==> src/rtl/regfile_pkg.sv <==
// Shared types and helpers for the multi-port register file.
package regfile_pkg;

    typedef enum logic {
        CLEAR = 1'b0,
        READY = 1'b1
    } rf_state_e;

    localparam logic [63:0] RF_ZERO = 64'h0;

    function automatic int unsigned rf_depth(input int unsigned aw);
        return 32'd1 << aw;
    endfunction

endpackage

==> src/rtl/regfile_rd_port.sv <==
// One registered read port: zero gating, write bypass and hold register.
module regfile_rd_port
    import regfile_pkg::*;
#(
    parameter int DATA_W   = 32,
    parameter int ADDR_W   = 5,
    parameter int ZERO_REG = 1,
    parameter int BYPASS   = 1
) (
    input  logic              clk,
    input  logic              rst,
    input  logic              en_i,
    input  logic              busy_i,
    input  logic [ADDR_W-1:0] addr_i,
    input  logic [DATA_W-1:0] mem_data_i,
    input  logic              wr_acc_i,
    input  logic [ADDR_W-1:0] wr_addr_i,
    input  logic [DATA_W-1:0] wr_data_i,
    output logic [DATA_W-1:0] data_o
);

    logic [DATA_W-1:0] data_q;
    logic [DATA_W-1:0] data_d;
    logic              is_zero;
    logic              hit;

    assign is_zero = (ZERO_REG != 0) && (addr_i == '0);
    assign hit     = (BYPASS != 0) && wr_acc_i
                     && (wr_addr_i == addr_i);

    always_comb begin
        data_d = mem_data_i;
        if (busy_i || is_zero) begin
            data_d = RF_ZERO[DATA_W-1:0];
        end else if (hit) begin
            data_d = wr_data_i;
        end
    end

    always_ff @(posedge clk or posedge rst) begin
        if (rst) begin
            data_q <= RF_ZERO[DATA_W-1:0];
        end else if (en_i) begin
            data_q <= data_d;
        end
    end

    assign data_o = data_q;

endmodule

==> src/rtl/regfile_mp.sv <==
// Parametrised multi-read-port register file with a hardware clear sequencer.
module regfile_mp
    import regfile_pkg::*;
#(
    parameter int DATA_W   = 32,
    parameter int ADDR_W   = 5,
    parameter int NUM_RD   = 2,
    parameter int ZERO_REG = 1,
    parameter int BYPASS   = 1
) (
    input  logic                     clk,
    input  logic                     rst,
    input  logic                     clr,
    output logic                     busy,
    input  logic                     wr_en,
    input  logic [ADDR_W-1:0]        wr_addr,
    input  logic [DATA_W-1:0]        wr_data,
    output logic                     wr_drop,
    input  logic [NUM_RD-1:0]        rd_en,
    input  logic [NUM_RD*ADDR_W-1:0] rd_addr,
    output logic [NUM_RD*DATA_W-1:0] rd_data
);

    localparam int DEPTH = int'(rf_depth(ADDR_W));
    localparam logic [ADDR_W-1:0] LAST = ADDR_W'(DEPTH - 1);

    rf_state_e         state_q;
    rf_state_e         state_d;
    logic [ADDR_W-1:0] ptr_q;
    logic [ADDR_W-1:0] ptr_d;
    logic              wr_drop_q;
    logic              wr_drop_d;
    logic              wr_acc;
    logic              clearing;
    logic              zero_hit;

    logic [DATA_W-1:0] mem_q [DEPTH];

    assign clearing = (state_q == CLEAR);
    assign zero_hit = (ZERO_REG != 0) && (wr_addr == '0);
    assign wr_acc   = wr_en && !clearing && !clr && !zero_hit;

    always_comb begin
        state_d   = state_q;
        ptr_d     = ptr_q;
        wr_drop_d = wr_en && !wr_acc;
        unique case (state_q)
            CLEAR: begin
                if (clr) begin
                    ptr_d = '0;
                end else if (ptr_q == LAST) begin
                    state_d = READY;
                end else begin
                    ptr_d = ptr_q + 1'b1;
                end
            end
            READY: begin
                if (clr) begin
                    state_d = CLEAR;
                    ptr_d   = '0;
                end
            end
            default: begin
                state_d = CLEAR;
                ptr_d   = '0;
            end
        endcase
    end

    always_ff @(posedge clk or posedge rst) begin
        if (rst) begin
            state_q   <= CLEAR;
            ptr_q     <= '0;
            wr_drop_q <= 1'b0;
        end else begin
            state_q   <= state_d;
            ptr_q     <= ptr_d;
            wr_drop_q <= wr_drop_d;
        end
    end

    // Storage has no reset; the sequencer zeroes it after every reset.
    always_ff @(posedge clk) begin
        if (clearing) begin
            mem_q[ptr_q] <= RF_ZERO[DATA_W-1:0];
        end else if (wr_acc) begin
            mem_q[wr_addr] <= wr_data;
        end
    end

    assign busy    = clearing;
    assign wr_drop = wr_drop_q;

    for (genvar i = 0; i < NUM_RD; i++) begin : g_rd
        regfile_rd_port #(
            .DATA_W  (DATA_W),
            .ADDR_W  (ADDR_W),
            .ZERO_REG(ZERO_REG),
            .BYPASS  (BYPASS)
        ) u_port (
            .clk       (clk),
            .rst       (rst),
            .en_i      (rd_en[i]),
            .busy_i    (clearing),
            .addr_i    (rd_addr[i*ADDR_W +: ADDR_W]),
            .mem_data_i(mem_q[rd_addr[i*ADDR_W +: ADDR_W]]),
            .wr_acc_i  (wr_acc),
            .wr_addr_i (wr_addr),
            .wr_data_i (wr_data),
            .data_o    (rd_data[i*DATA_W +: DATA_W])
        );
    end

endmodule

==> config.mk <==
export PLATFORM = ihp-sg13g2
export DESIGN_NAME = regfile_mp
export DESIGN_NICKNAME = d
export VERILOG_FILES = /design/src/rtl/regfile_pkg.sv /design/src/rtl/regfile_rd_port.sv /design/src/rtl/regfile_mp.sv
export SDC_FILE = /design/constraint.sdc
export NUM_CORES = 1
export LEC_CHECK = 0
export ABC_CLOCK_PERIOD_IN_PS = 2650
export CORE_MARGIN = 20
export CORE_UTILIZATION = 65
export CTS_CLUSTER_DIAMETER = 150
export DETAILED_ROUTE_END_ITERATION = 10
export DONT_BUFFER_PORTS = 1
export PLACE_DENSITY = 0.85
export SLEW_MARGIN = 10
export SYNTH_ARGS = -nofsm -noshare
export SYNTH_HDL_FRONTEND = slang
export SYNTH_SLANG_ARGS = --single-unit
==> constraint.sdc <==
create_clock -name clk -period 2.65 [get_ports clk]
set_input_delay 0.1325 -clock clk [delete_from_list [all_inputs] [get_ports clk]]
set_output_delay 0.1325 -clock clk [all_outputs]
set_load 0.02 [all_outputs]
After elaboration in Yosys (flattened, before gate mapping)
Memory sizes are Yosys's and may differ from the RTL's.
Index checks and enable logic that the tools add are counted.
Word-level totals
  register bits: 71
  memory bits (writable): 1024
  input bits: 53
  output and inout bits: 66
  logic and storage cells: 48
  memories: 1
Operators by class
  $add $sub $neg: 1
  eq/ne operators: 5
  muxes and demuxes: 19
  bitwise operators: 1
  reduce and logical (&&, ||, !) cells: 16
Memory list
  mem_q: depth 32, bits a word 32, read ports 2, clocked after Yosys merged registers in 0, write ports 1, line regfile_mp.sv:37  | logic [DATA_W-1:0] mem_q [DEPTH];
Operator list (count)
  32-bit 2-to-1 mux: 5
  32-bit OR reduction: 1
  5-bit 2-to-1 mux: 4
  5-bit zero test: 3
  5-bit == test: 2
  5-bit one-hot mux with 2 select lines: 1
  1-bit 2-to-1 mux: 8
  1-bit logical AND: 6
  5-bit by 1-bit adder with 5-bit output, second input constant: 1
  5-bit == test, second input constant: 1
  1-bit zero test: 3
  3-bit != test, second input constant: 1
  1-bit logical OR: 2
  2-bit != test, second input constant: 1
  1-bit one-hot mux with 2 select lines: 1
  2-bit AND reduction: 1
  1-bit NOT: 1

Longest topological paths before layout
Gate-level depths: netlist (run 1).
  word-level depth: 8
  depth in mapped cells: 12

Modules after synthesis
Synthesis (run 1) repeated with hierarchy kept, for this count alone.
Unflattened totals
  cells, all modules: 4847
  area total of the unflattened synthesis: 109973.1 um^2
Modules (own cells, without submodules)
  regfile_mp: instances 1, cells each 4465, area each 103608.2 um^2, sequential area each 50507.5 um^2
  regfile_rd_port: instances 2, cells each 191, area each 3182.5 um^2, sequential area each 1567.6 um^2

Worst setup path after synthesis (run 1)
No wires, ideal clock.
  path kind: input-to-reg
  from: input clr
  to: memory mem_q[14][10]
  setup time: 122 ps
  arrival time: 1402 ps
  data required time: 2528 ps
  slack: 1126 ps
  cell stages on the path: 12
  buffers on the path: 7
  cells stage by stage: buf_16 nand3b_1 buf_4 a21o_2 buf_8 buf_16 a221oi_1 buf_8 and3_1 buf_8 buf_16 mux2_1
On the way
  word-level cells in the longest chain between the ends: 8
RTL lines
  start, declared: line regfile_mp.sv:13  | input logic clr,
  1-bit zero test *: line regfile_mp.sv:41  | assign wr_acc = wr_en && !clearing && !clr && !zero_hit;
  1-bit logical AND * (2 in series): line regfile_mp.sv:41
  1-bit 2-to-1 mux *: line regfile_mp.sv:86  | end else if (wr_acc) begin
  1-bit 2-to-1 mux *: line regfile_mp.sv:84  | if (clearing) begin
  1-bit 2-to-1 mux (not written as such) *: line regfile_mp.sv:87  | mem_q[wr_addr] <= wr_data;
  32-bit OR reduction (no line)
  32-bit 2-to-1 mux (no line), or another cell as far along
  end, declared: line regfile_mp.sv:37
Every way passes the cells marked *; elsewhere a longest branch is shown, timed or not.

Final worst setup path (run 1)
  from: register state_q
  to: memory mem_q[18][15]
On the way
  word-level cells in the longest chain between the ends: 8
RTL lines
  start, declared: line regfile_mp.sv:27  | rf_state_e state_q;
  start signal, assigned: line regfile_mp.sv:76  | state_q <= state_d;
  1-bit logical AND (3 in series): line regfile_mp.sv:41
  1-bit 2-to-1 mux: line regfile_mp.sv:86
  1-bit 2-to-1 mux: line regfile_mp.sv:84
  1-bit 2-to-1 mux (not written as such): line regfile_mp.sv:87
  32-bit OR reduction (no line)
  32-bit 2-to-1 mux (no line), or another cell as far along
Several ways; a longest one is shown, not always the timed one.

==> summary.txt, run 1 <==
Worst setup path
  • Slowest cell on crit path: a221oi_1
  • WP data arrival: 2.95 ns
  • Worst Path Buf+Inv: 1
  • WS Path Type: reg2reg
  • Max incr delay on CP: 0.58 ns
  • Top delay family on crit path: compound AO/OA/AOI/OAI gates
  • Max FO, Critical Path: 8
  • Crit path capture type: flop
  • Worst setup SP type: flop
  • Critical-path cell list: nand3b_1 -> a21o_2 -> a221oi_1 -> and3_1 -> buf_1 -> mux2_1
  • Crit path required time: 2.94 ns

Routing
  • 1st-iter DRT viols: 4,086
  • Via count: 43,300
  • Drt pass-1 iters: 5
  • Routed vias/inst: 7.55
  • Routed wire length per instance: 47.9 µm
  • Final ANT Viol Nets: 0
  • DRC: 0
  • WL final: 274 mm

GRT
  • Vias in the first global route: 42,700
  • Total grt overflow: 0
  • Largest net degree at the start of global routing: 402
  • First-pass GRT wire length: 386 mm
  • Initial antenna violation count: 0
  • GRT Overall Usage: 0.170

Yosys
  • Syn avg cell area: 24.4 µm²
  • Top FF cell, synth: dfrbpq_1
  • Synthesized cell area: 0.110 mm²
  • Unique cell type count in the Yosys netlist: 36
  • Register area share after synthesis: 0.489
  • Yosys reg bits: 1,095
  • Warnings from Yosys: 1
  • Synth Instances: 4,502

Placed design
  • Routability Congestion: 0.517
  • Placed instance count: 5,471
  • Final HPWL DP: 179 mm
  • DP Worst Slack: -0.620 ns
  • Buffers on Ports: 0

Outcome
  • Status: complete, but fails checks
  • Failing checks: hold timing, fanout limit, setup timing

Layout
  • # fillers: 6,104
  • Multi-input gate area: 0.0493 mm²
  • Final Instance Count excl. Fillers: 5,731
  • Ratio of cells with drive above 1 in the final layout: 0.0602
  • Area growth syn-to-layout: 13.3%
  • FF/Latch Area: 0.0536 mm²
  • Fin nets: 5,772

Timing
  • Setup Viol. Count Final: 5
  • Actual slew at the worst max-slew pin: 1.06 ns
  • Top achievable clock speed: 376 MHz
  • Worst Skew: 0.0134 ns
  • Final Hold Fails: 6
  • Number of max-fanout violations in the final report: 2
  • RSZ-0062 raised after global routing: yes
  • Final setup margin: -0.0113 ns
  • Slew headroom: 0.577
  • Worst hold slack: -0.0174 ns
  • Crit share post-route: 1.00
  • Fin. max-slew vios: 0
  • Tmin final: 2.66 ns

Power and ir drop
  • Lkg Pwr: 3650 nW
  • Maximum vdd drop: 0.00665 V
  • PD cells: 324 mW/mm²
  • Pint: 34.1 mW
  • Combinational fraction of design power: 0.042
  • Reg power frac: 0.558
  • Net Sw Power: 6.14 mW
  • Clk pwr share: 0.399
  • Switching Fraction: 0.153

Die
  • Well Taps: 0
  • Placement Rows: 108
  • Die width: 451 µm
  • Overall die height: 451 µm
  • Starting Density: 0.655
  • IO Count: 119
  • Total core area: 0.168 mm²
  • DIE AREA: 0.203 mm²

Clock network
  • Root buffer cell: buf_16
  • CTS tree: done
  • Max H-tree Level: 5
  • Clk buf depth: 4
  • Total clock buffers created by CTS: 186
  • Clock sink count: 1,095
  • CTS clock-pin slew for the worst setup and hold paths: 0.03 ns
  • Worst skew pair latency: 0.42 ns

Flow run
  • Max cap viols: 0

Worst hold path
  • Hold WC Path Type: in2reg
-- cell usage after synthesis (2+ instances only) --
master,instances,area (µm²)
nand4_1,100,1090
and3_1,5,63.5
buf_4,61,885
mux4_1,359,13700
nor4_1,8,87.1
nand2_1,254,1840
o21ai_1,21,191
nor3_1,10,90.7
buf_8,69,1630
nand3_1,108,980
nand2b_1,71,644
buf_16,23,1040
and2_1,44,399
nor2_1,19,138
a22oi_1,113,1230
a221oi_1,80,1160
xnor2_1,7,102
and4_1,40,581
a21o_1,128,1630
or2_1,8,72.6
inv_1,16,87.1
dfrbpq_1,1095,53600
xor2_1,6,87.1
mux2_1,1305,23700
a21oi_1,33,299
nor2_2,2,21.8
nor2b_1,104,943
nor4_2,6,131
a21oi_2,3,43.5
buf_1,216,1570
buf_2,183,1660
-- per-layer routing --
| layer | share of wire | track usage | routed length (µm) | vias up |
|---|---|---|---|---|
| Metal2 | 0.46 | 0.398 | 127000 | 21200 |
| Metal4 | 0.080 | 0.0143 | 22000 | 135 |
| Metal1 | - | - | - | 19500 |
| Metal5 | 0.0081 | 0.00330 | 2230 | - |
| Metal3 | 0.45 | 0.275 | 123000 | 2468 |
-- cells by family after synthesis --
| logic type | Yosys count | share of synthesized area |
|---|---|---|
| buffers and inverters | 568 | 0.0626 |
| AOI/OAI and AO/OA | 379 | 0.0416 |
| xor gates and xnor gates | 13 | 0.00172 |
| other | 1 | 0.0000661 |
| muxes | 1664 | 0.340 |
| DFF | 1095 | 0.489 |
| and+or+nand+nor | 782 | 0.0649 |
-- worst register-to-register path, stage by stage (launching register included) --
cell	delay [ns]
dfrbpq_1	0.21
nand3b_1	0.26
a21o_2	0.26
a221oi_1	0.58
and3_1	0.55
buf_1	0.42
mux2_1	0.25
-- power by group through the flow --
stage	sequential, mW	clock (mW)	combinational (mW)
after floorplan	22.6	0	1.43
after global placement	22.6	0	1.52
after detailed placement	22.6	0	1.52
after CTS	22.5	15.9	1.62
after global routing	22.5	16.5	1.88
final	22.5	16.1	1.69
-- worst paths after layout --
kind / end / start / slack (ns) / cells after the start
max in group asynchronous: g_rd[1].u_port.data_o[20] / rst / 1.63 / 3
worst max-delay path: mem_q[18][15] / state_q / -0.01 / 6
worst min register to register: mem_q[0][4] / mem_q[0][4] / 0.29 / 1
worst max register to register: mem_q[18][15] / state_q / -0.01 / 6
worst min-delay path: g_rd[1].u_port.data_o[2] / rd_addr[9] / -0.02 / 2
min in group asynchronous: g_rd[0].u_port.data_o[0] / rst / 0.31 / 1
-- final cells by class --
class | count | area share
diodes | 4 | 0.000175
clock buffers | 195 | 0.0711
clock inverters | 1 | 0.0000438
inverters | 16 | 0.000700
multi-input cells | 2838 | 0.396
flip-flops and latches | 1095 | 0.431
tie cells | 1024 | 0.0598
repair buffers | 558 | 0.0405
-- through the flow --
stage | instance area, µm² | util | setup TNS (ns) | power [mW] | hold WS [ns]
6_report | 124000 | 0.742 | -0.0313 | 40.2 | -0.0174
2_1_floorplan | 117000 | - | 0 | 24.1 | 0.219
5_1_grt | 124000 | 0.742 | -0.112 | 40.9 | 0.00252
3_5_place_dp | 115000 | 0.683 | -24.97 | 24.2 | 0.196
4_1_cts | 124000 | 0.741 | 0 | 40.0 | 0.00301
3_3_place_gp | 115000 | 0.683 | -20.51 | 24.2 | 0.196
-- repair_timing --
| item | CTS | global route |
|---|---|---|
| pin swaps | 1 | 1 |
| gates resized for setup | 3 | 4 |
| hold buffers | 47 | 0 |
| setup endpoints to repair | 94 | 125 |
| endpoints found under the hold margin | 146 | 0 |
| setup buffers | 0 | 5 |
-- sequential cells by signal, indices dropped and copies added, names as in the netlist --
name                cells
mem_q                1024
g_rd.u_port.data_o     64
ptr_q                   5
state_q                 1
wr_drop                 1
-- cell usage in the layout, fill, tap and decap left out, drive strengths merged, types with 6 or more instances in the layout --
| cell type | instances |
|---|---|
| and4 | 40 |
| tiehi | 1024 |
| nand4 | 100 |
| xnor2 | 7 |
| nand2 | 254 |
| o21ai | 21 |
| nand3 | 108 |
| xor2 | 6 |
| mux2 | 1305 |
| nor3 | 11 |
| a21o | 129 |
| nand2b | 71 |
| nor4 | 14 |
| and2 | 44 |
| mux4 | 359 |
| dfrbpq | 1095 |
| a22oi | 113 |
| nor2b | 104 |
| a21oi | 36 |
| dlygate4sd3 | 47 |
| a221oi | 80 |
| nor2 | 21 |
| or2 | 8 |
| inv | 17 |
| buf | 706 |
No activity file was read; power rests on OpenSTA's default activity.
==> inputs of run 2 (changes only) <==
--- a/config.mk
+++ b/config.mk
@@ -5,14 +5,15 @@
 export SDC_FILE = /design/constraint.sdc
 export NUM_CORES = 1
 export LEC_CHECK = 0
-export ABC_CLOCK_PERIOD_IN_PS = 2650
+export ABC_CLOCK_PERIOD_IN_PS = 3000
 export CORE_MARGIN = 20
-export CORE_UTILIZATION = 65
+export CORE_UTILIZATION = 63
 export CTS_CLUSTER_DIAMETER = 150
 export DETAILED_ROUTE_END_ITERATION = 10
 export DONT_BUFFER_PORTS = 1
-export PLACE_DENSITY = 0.85
+export PLACE_DENSITY = 0.82
 export SLEW_MARGIN = 10
 export SYNTH_ARGS = -nofsm -noshare
 export SYNTH_HDL_FRONTEND = slang
 export SYNTH_SLANG_ARGS = --single-unit
+export TNS_END_PERCENT = 5
==> constraint.sdc (replaced) <==
create_clock -name clk -period 3 [get_ports clk]
set_input_delay 0.15 -clock clk [delete_from_list [all_inputs] [get_ports clk]]
set_output_delay 0.15 -clock clk [all_outputs]
set_load 0.02 [all_outputs]
==> summary.txt, run 2 (synthesis results as in run 1) <==
Outcome
  • Status: complete, but fails checks (unchanged)
  • Failing checks: hold timing, fanout limit (was hold timing, fanout limit, setup timing)

Worst setup path
  • Worst setup SP type: flop (unchanged)
  • Max FO, Critical Path: 8 (unchanged)
  • WS Path Type: reg2reg (unchanged)
  • R2R Path Start: state_q (unchanged)
  • CP startpoint: state_q (unchanged)
  • WP data arrival: 2.96 ns (was 2.95 ns)
  • Crit path capture type: flop (unchanged)
  • Crit path required time: 3.29 ns (was 2.94 ns)

Layout
  • Top reg by flops: mem_q (unchanged)
  • Number of flip-flops in the largest register: 1,024 (unchanged)
  • Post-route cell area: 0.124 mm² (about the same)
  • Area growth syn-to-layout: 13.0% (was 13.3%)
  • Most common cell after layout, fill and taps aside: mux2_1 (unchanged)
  • Most frequent cells in the layout: mux2_1 (1,305), dfrbpq_1 (1,095), tiehi (1,024), buf_1 (403), mux4_1 (359) (was mux2_1 (1,305), dfrbpq_1 (1,095), tiehi (1,024), buf_1 (380), mux4_1 (359))
  • Fin nets: 5,751 (was 5,772)
  • Ratio of cells with drive above 1 in the final layout: 0.0506 (was 0.0602)

Timing
  • Top achievable clock speed: 375 MHz (was 376 MHz)
  • Final setup TNS: 0 ns (was -0.0313 ns)
  • Slew headroom: 0.604 (was 0.577)
  • Number of max-fanout violations in the final report: 1 (was 2)
  • Setup Viol. Count Final: 0 (was 5)
  • Final Hold Fails: 2 (was 6)
  • Worst hold slack: -0.00448 ns (was -0.0174 ns)
  • RSZ-0062 raised after global routing: no (was yes)
  • Crit share post-route: 0.889 (was 1.00)
  • Tmin final: 2.67 ns (was 2.66 ns)
  • Actual slew at the worst max-slew pin: 0.992 ns (was 1.06 ns)
  • Worst Skew: 0.0149 ns (was 0.0134 ns)
  • Fin. max-slew vios: 0 (unchanged)

GRT
  • Initial antenna violation count: 4 (was 0)
  • First-pass GRT wire length: 371 mm (was 386 mm)
  • GRT Overall Usage: 0.158 (was 0.170)
  • Vias in the first global route: 42,200 (was 42,700)
  • Total grt overflow: 0 (unchanged)
  • Largest net degree at the start of global routing: 402 (unchanged)

Power and ir drop
  • PD cells: 285 mW/mm² (was 324 mW/mm²)
  • Lkg Pwr: 3910 nW (was 3650 nW)
  • Total Power: 35.4 mW (was 40.2 mW)
  • Maximum vdd drop: 0.0101 V (was 0.00665 V)

Routing
  • Via count: 41,900 (was 43,300)
  • 1st-iter DRT viols: 3,520 (was 4,086)
  • Final ANT Viol Nets: 0 (unchanged)
  • Routed vias/inst: 7.32 (was 7.55)
  • Routed wire length per instance: 46.1 µm (was 47.9 µm)
  • WL final: 264 mm (was 274 mm)
  • DRC: 0 (unchanged)
  • Drt pass-1 iters: 5 (unchanged)

Die
  • IO Count: 119 (unchanged)
  • DIE AREA: 0.209 mm² (was 0.203 mm²)
  • Well Taps: 0 (unchanged)
  • Total core area: 0.172 mm² (was 0.168 mm²)
  • Placement Rows: 109 (was 108)
  • Starting Density: 0.639 (was 0.655)
  • Overall die height: 457 µm (was 451 µm)
  • Die width: 457 µm (was 451 µm)

Placed design
  • Final HPWL DP: 175 mm (was 179 mm)
  • Area post-placement: 0.114 mm² (was 0.115 mm²)
  • Routability Congestion: 0.510 (was 0.517)
  • Buffers on Ports: 0 (unchanged)

Flow run
  • Max cap viols: 0 (unchanged)

Worst hold path
  • Hold WC Path Type: in2reg (unchanged)
  • Min-Delay Startpoint: rd_en[1] (was rd_addr[9])

Clock network
  • Clock sink count: 1,095 (unchanged)
  • Clk buf depth: 4 (unchanged)
  • Total clock buffers created by CTS: 186 (unchanged)
  • Setup Fix Bufs, Post-CTS: 0 (unchanged)
  • CTS clock-pin slew for the worst setup and hold paths: 0.02 ns (was 0.03 ns)
  • Root buffer cell: buf_16 (unchanged)
  • Max H-tree Level: 5 (unchanged)
  • Worst skew pair latency: 0.42 ns (about the same)
  • CTS tree: done (unchanged)
==> run 2: changes by cell type in the layout (fill, tap and decap cells not counted), moves of 6 or more <==
cell / previous run / this run
buf_8: 12 / 5
dlygate4sd3_1: 47 / 53
buf_4: 21 / 8
buf_1: 380 / 403
buf_2: 97 / 68
antennanp: 4 / 16
==> run 2: per-stage QoR <==
| step | setup WS [ns] | instances | hold WS [ns] | util |
|---|---|---|---|---|
| finish | 0.334 | 5722 | -0.00448 | 0.721 |
| detailed placement | 0.529 | 5451 | 0.217 | 0.664 |
| global placement | 0.580 | 5451 | 0.216 | 0.664 |
| CTS | 0.471 | 5697 | 0.00429 | 0.720 |
| global route | 0.267 | 5722 | 0.0222 | 0.721 |
| floorplan | 1.40 | 5525 | 0.237 | - |
==> run 2: repair_timing <==
| action | 4_1_cts | 5_1_grt |
|---|---|---|
| hold buffers | 50 | 3 |
| resized for setup | 0 | 0 |
| endpoints found under the hold margin | 159 | 2 |
==> run 2: power breakdown <==
part	internal [mW]	switching, mW	total (mW)
registers	19.8	0.0181	19.8
logic	0.780	0.563	1.34
clock network	9.46	4.71	14.2
==> run 2: path summary, 6_finish.rpt <==
check | slack (ns) | cells after the start | to
hold / removal | -0.004 | 3 | g_rd[1].u_port.data_o[4]
setup / recovery | 0.33 | 9 | g_rd[1].u_port.data_o[6]
setup reg to reg | 0.33 | 9 | g_rd[1].u_port.data_o[6]
min in group asynchronous | 0.15 | 1 | g_rd[1].u_port.data_o[29]
hold reg to reg | 0.29 | 1 | mem_q[0][8]
max in group asynchronous | 2.02 | 4 | g_rd[0].u_port.data_o[17]
==> run 2: final cells by class <==
class                      instances  area [µm²]
inverter                          16        87.1
multi-input combinational       2838       49200
fill                            6640       47900
clock buffer                     195        8850
tie                             1024        7430
timing repair buffer             537        4640
sequential                      1095       53600
antenna                           16        87.1
clock inverter                     1        5.44
==> run 2: critical path: stages (launching register included) <==
cell and delay, ns:
dfrbpq_1 0.22, nand3b_1 0.27, a21o_2 0.27, buf_1 0.23, nor4_1 0.30, buf_1 0.43
buf_1 0.23, a21o_1 0.14, dlygate4sd3_1 0.37, a21o_1 0.07
==> run 2: per-layer routing <==
metal	global-route usage	wire, µm	vias up
Metal1	-	-	19500
Metal2	0.367	124000	20300
Metal3	0.263	121000	2052
Metal4	0.0113	17900	107
Metal5	0.000614	1190	-
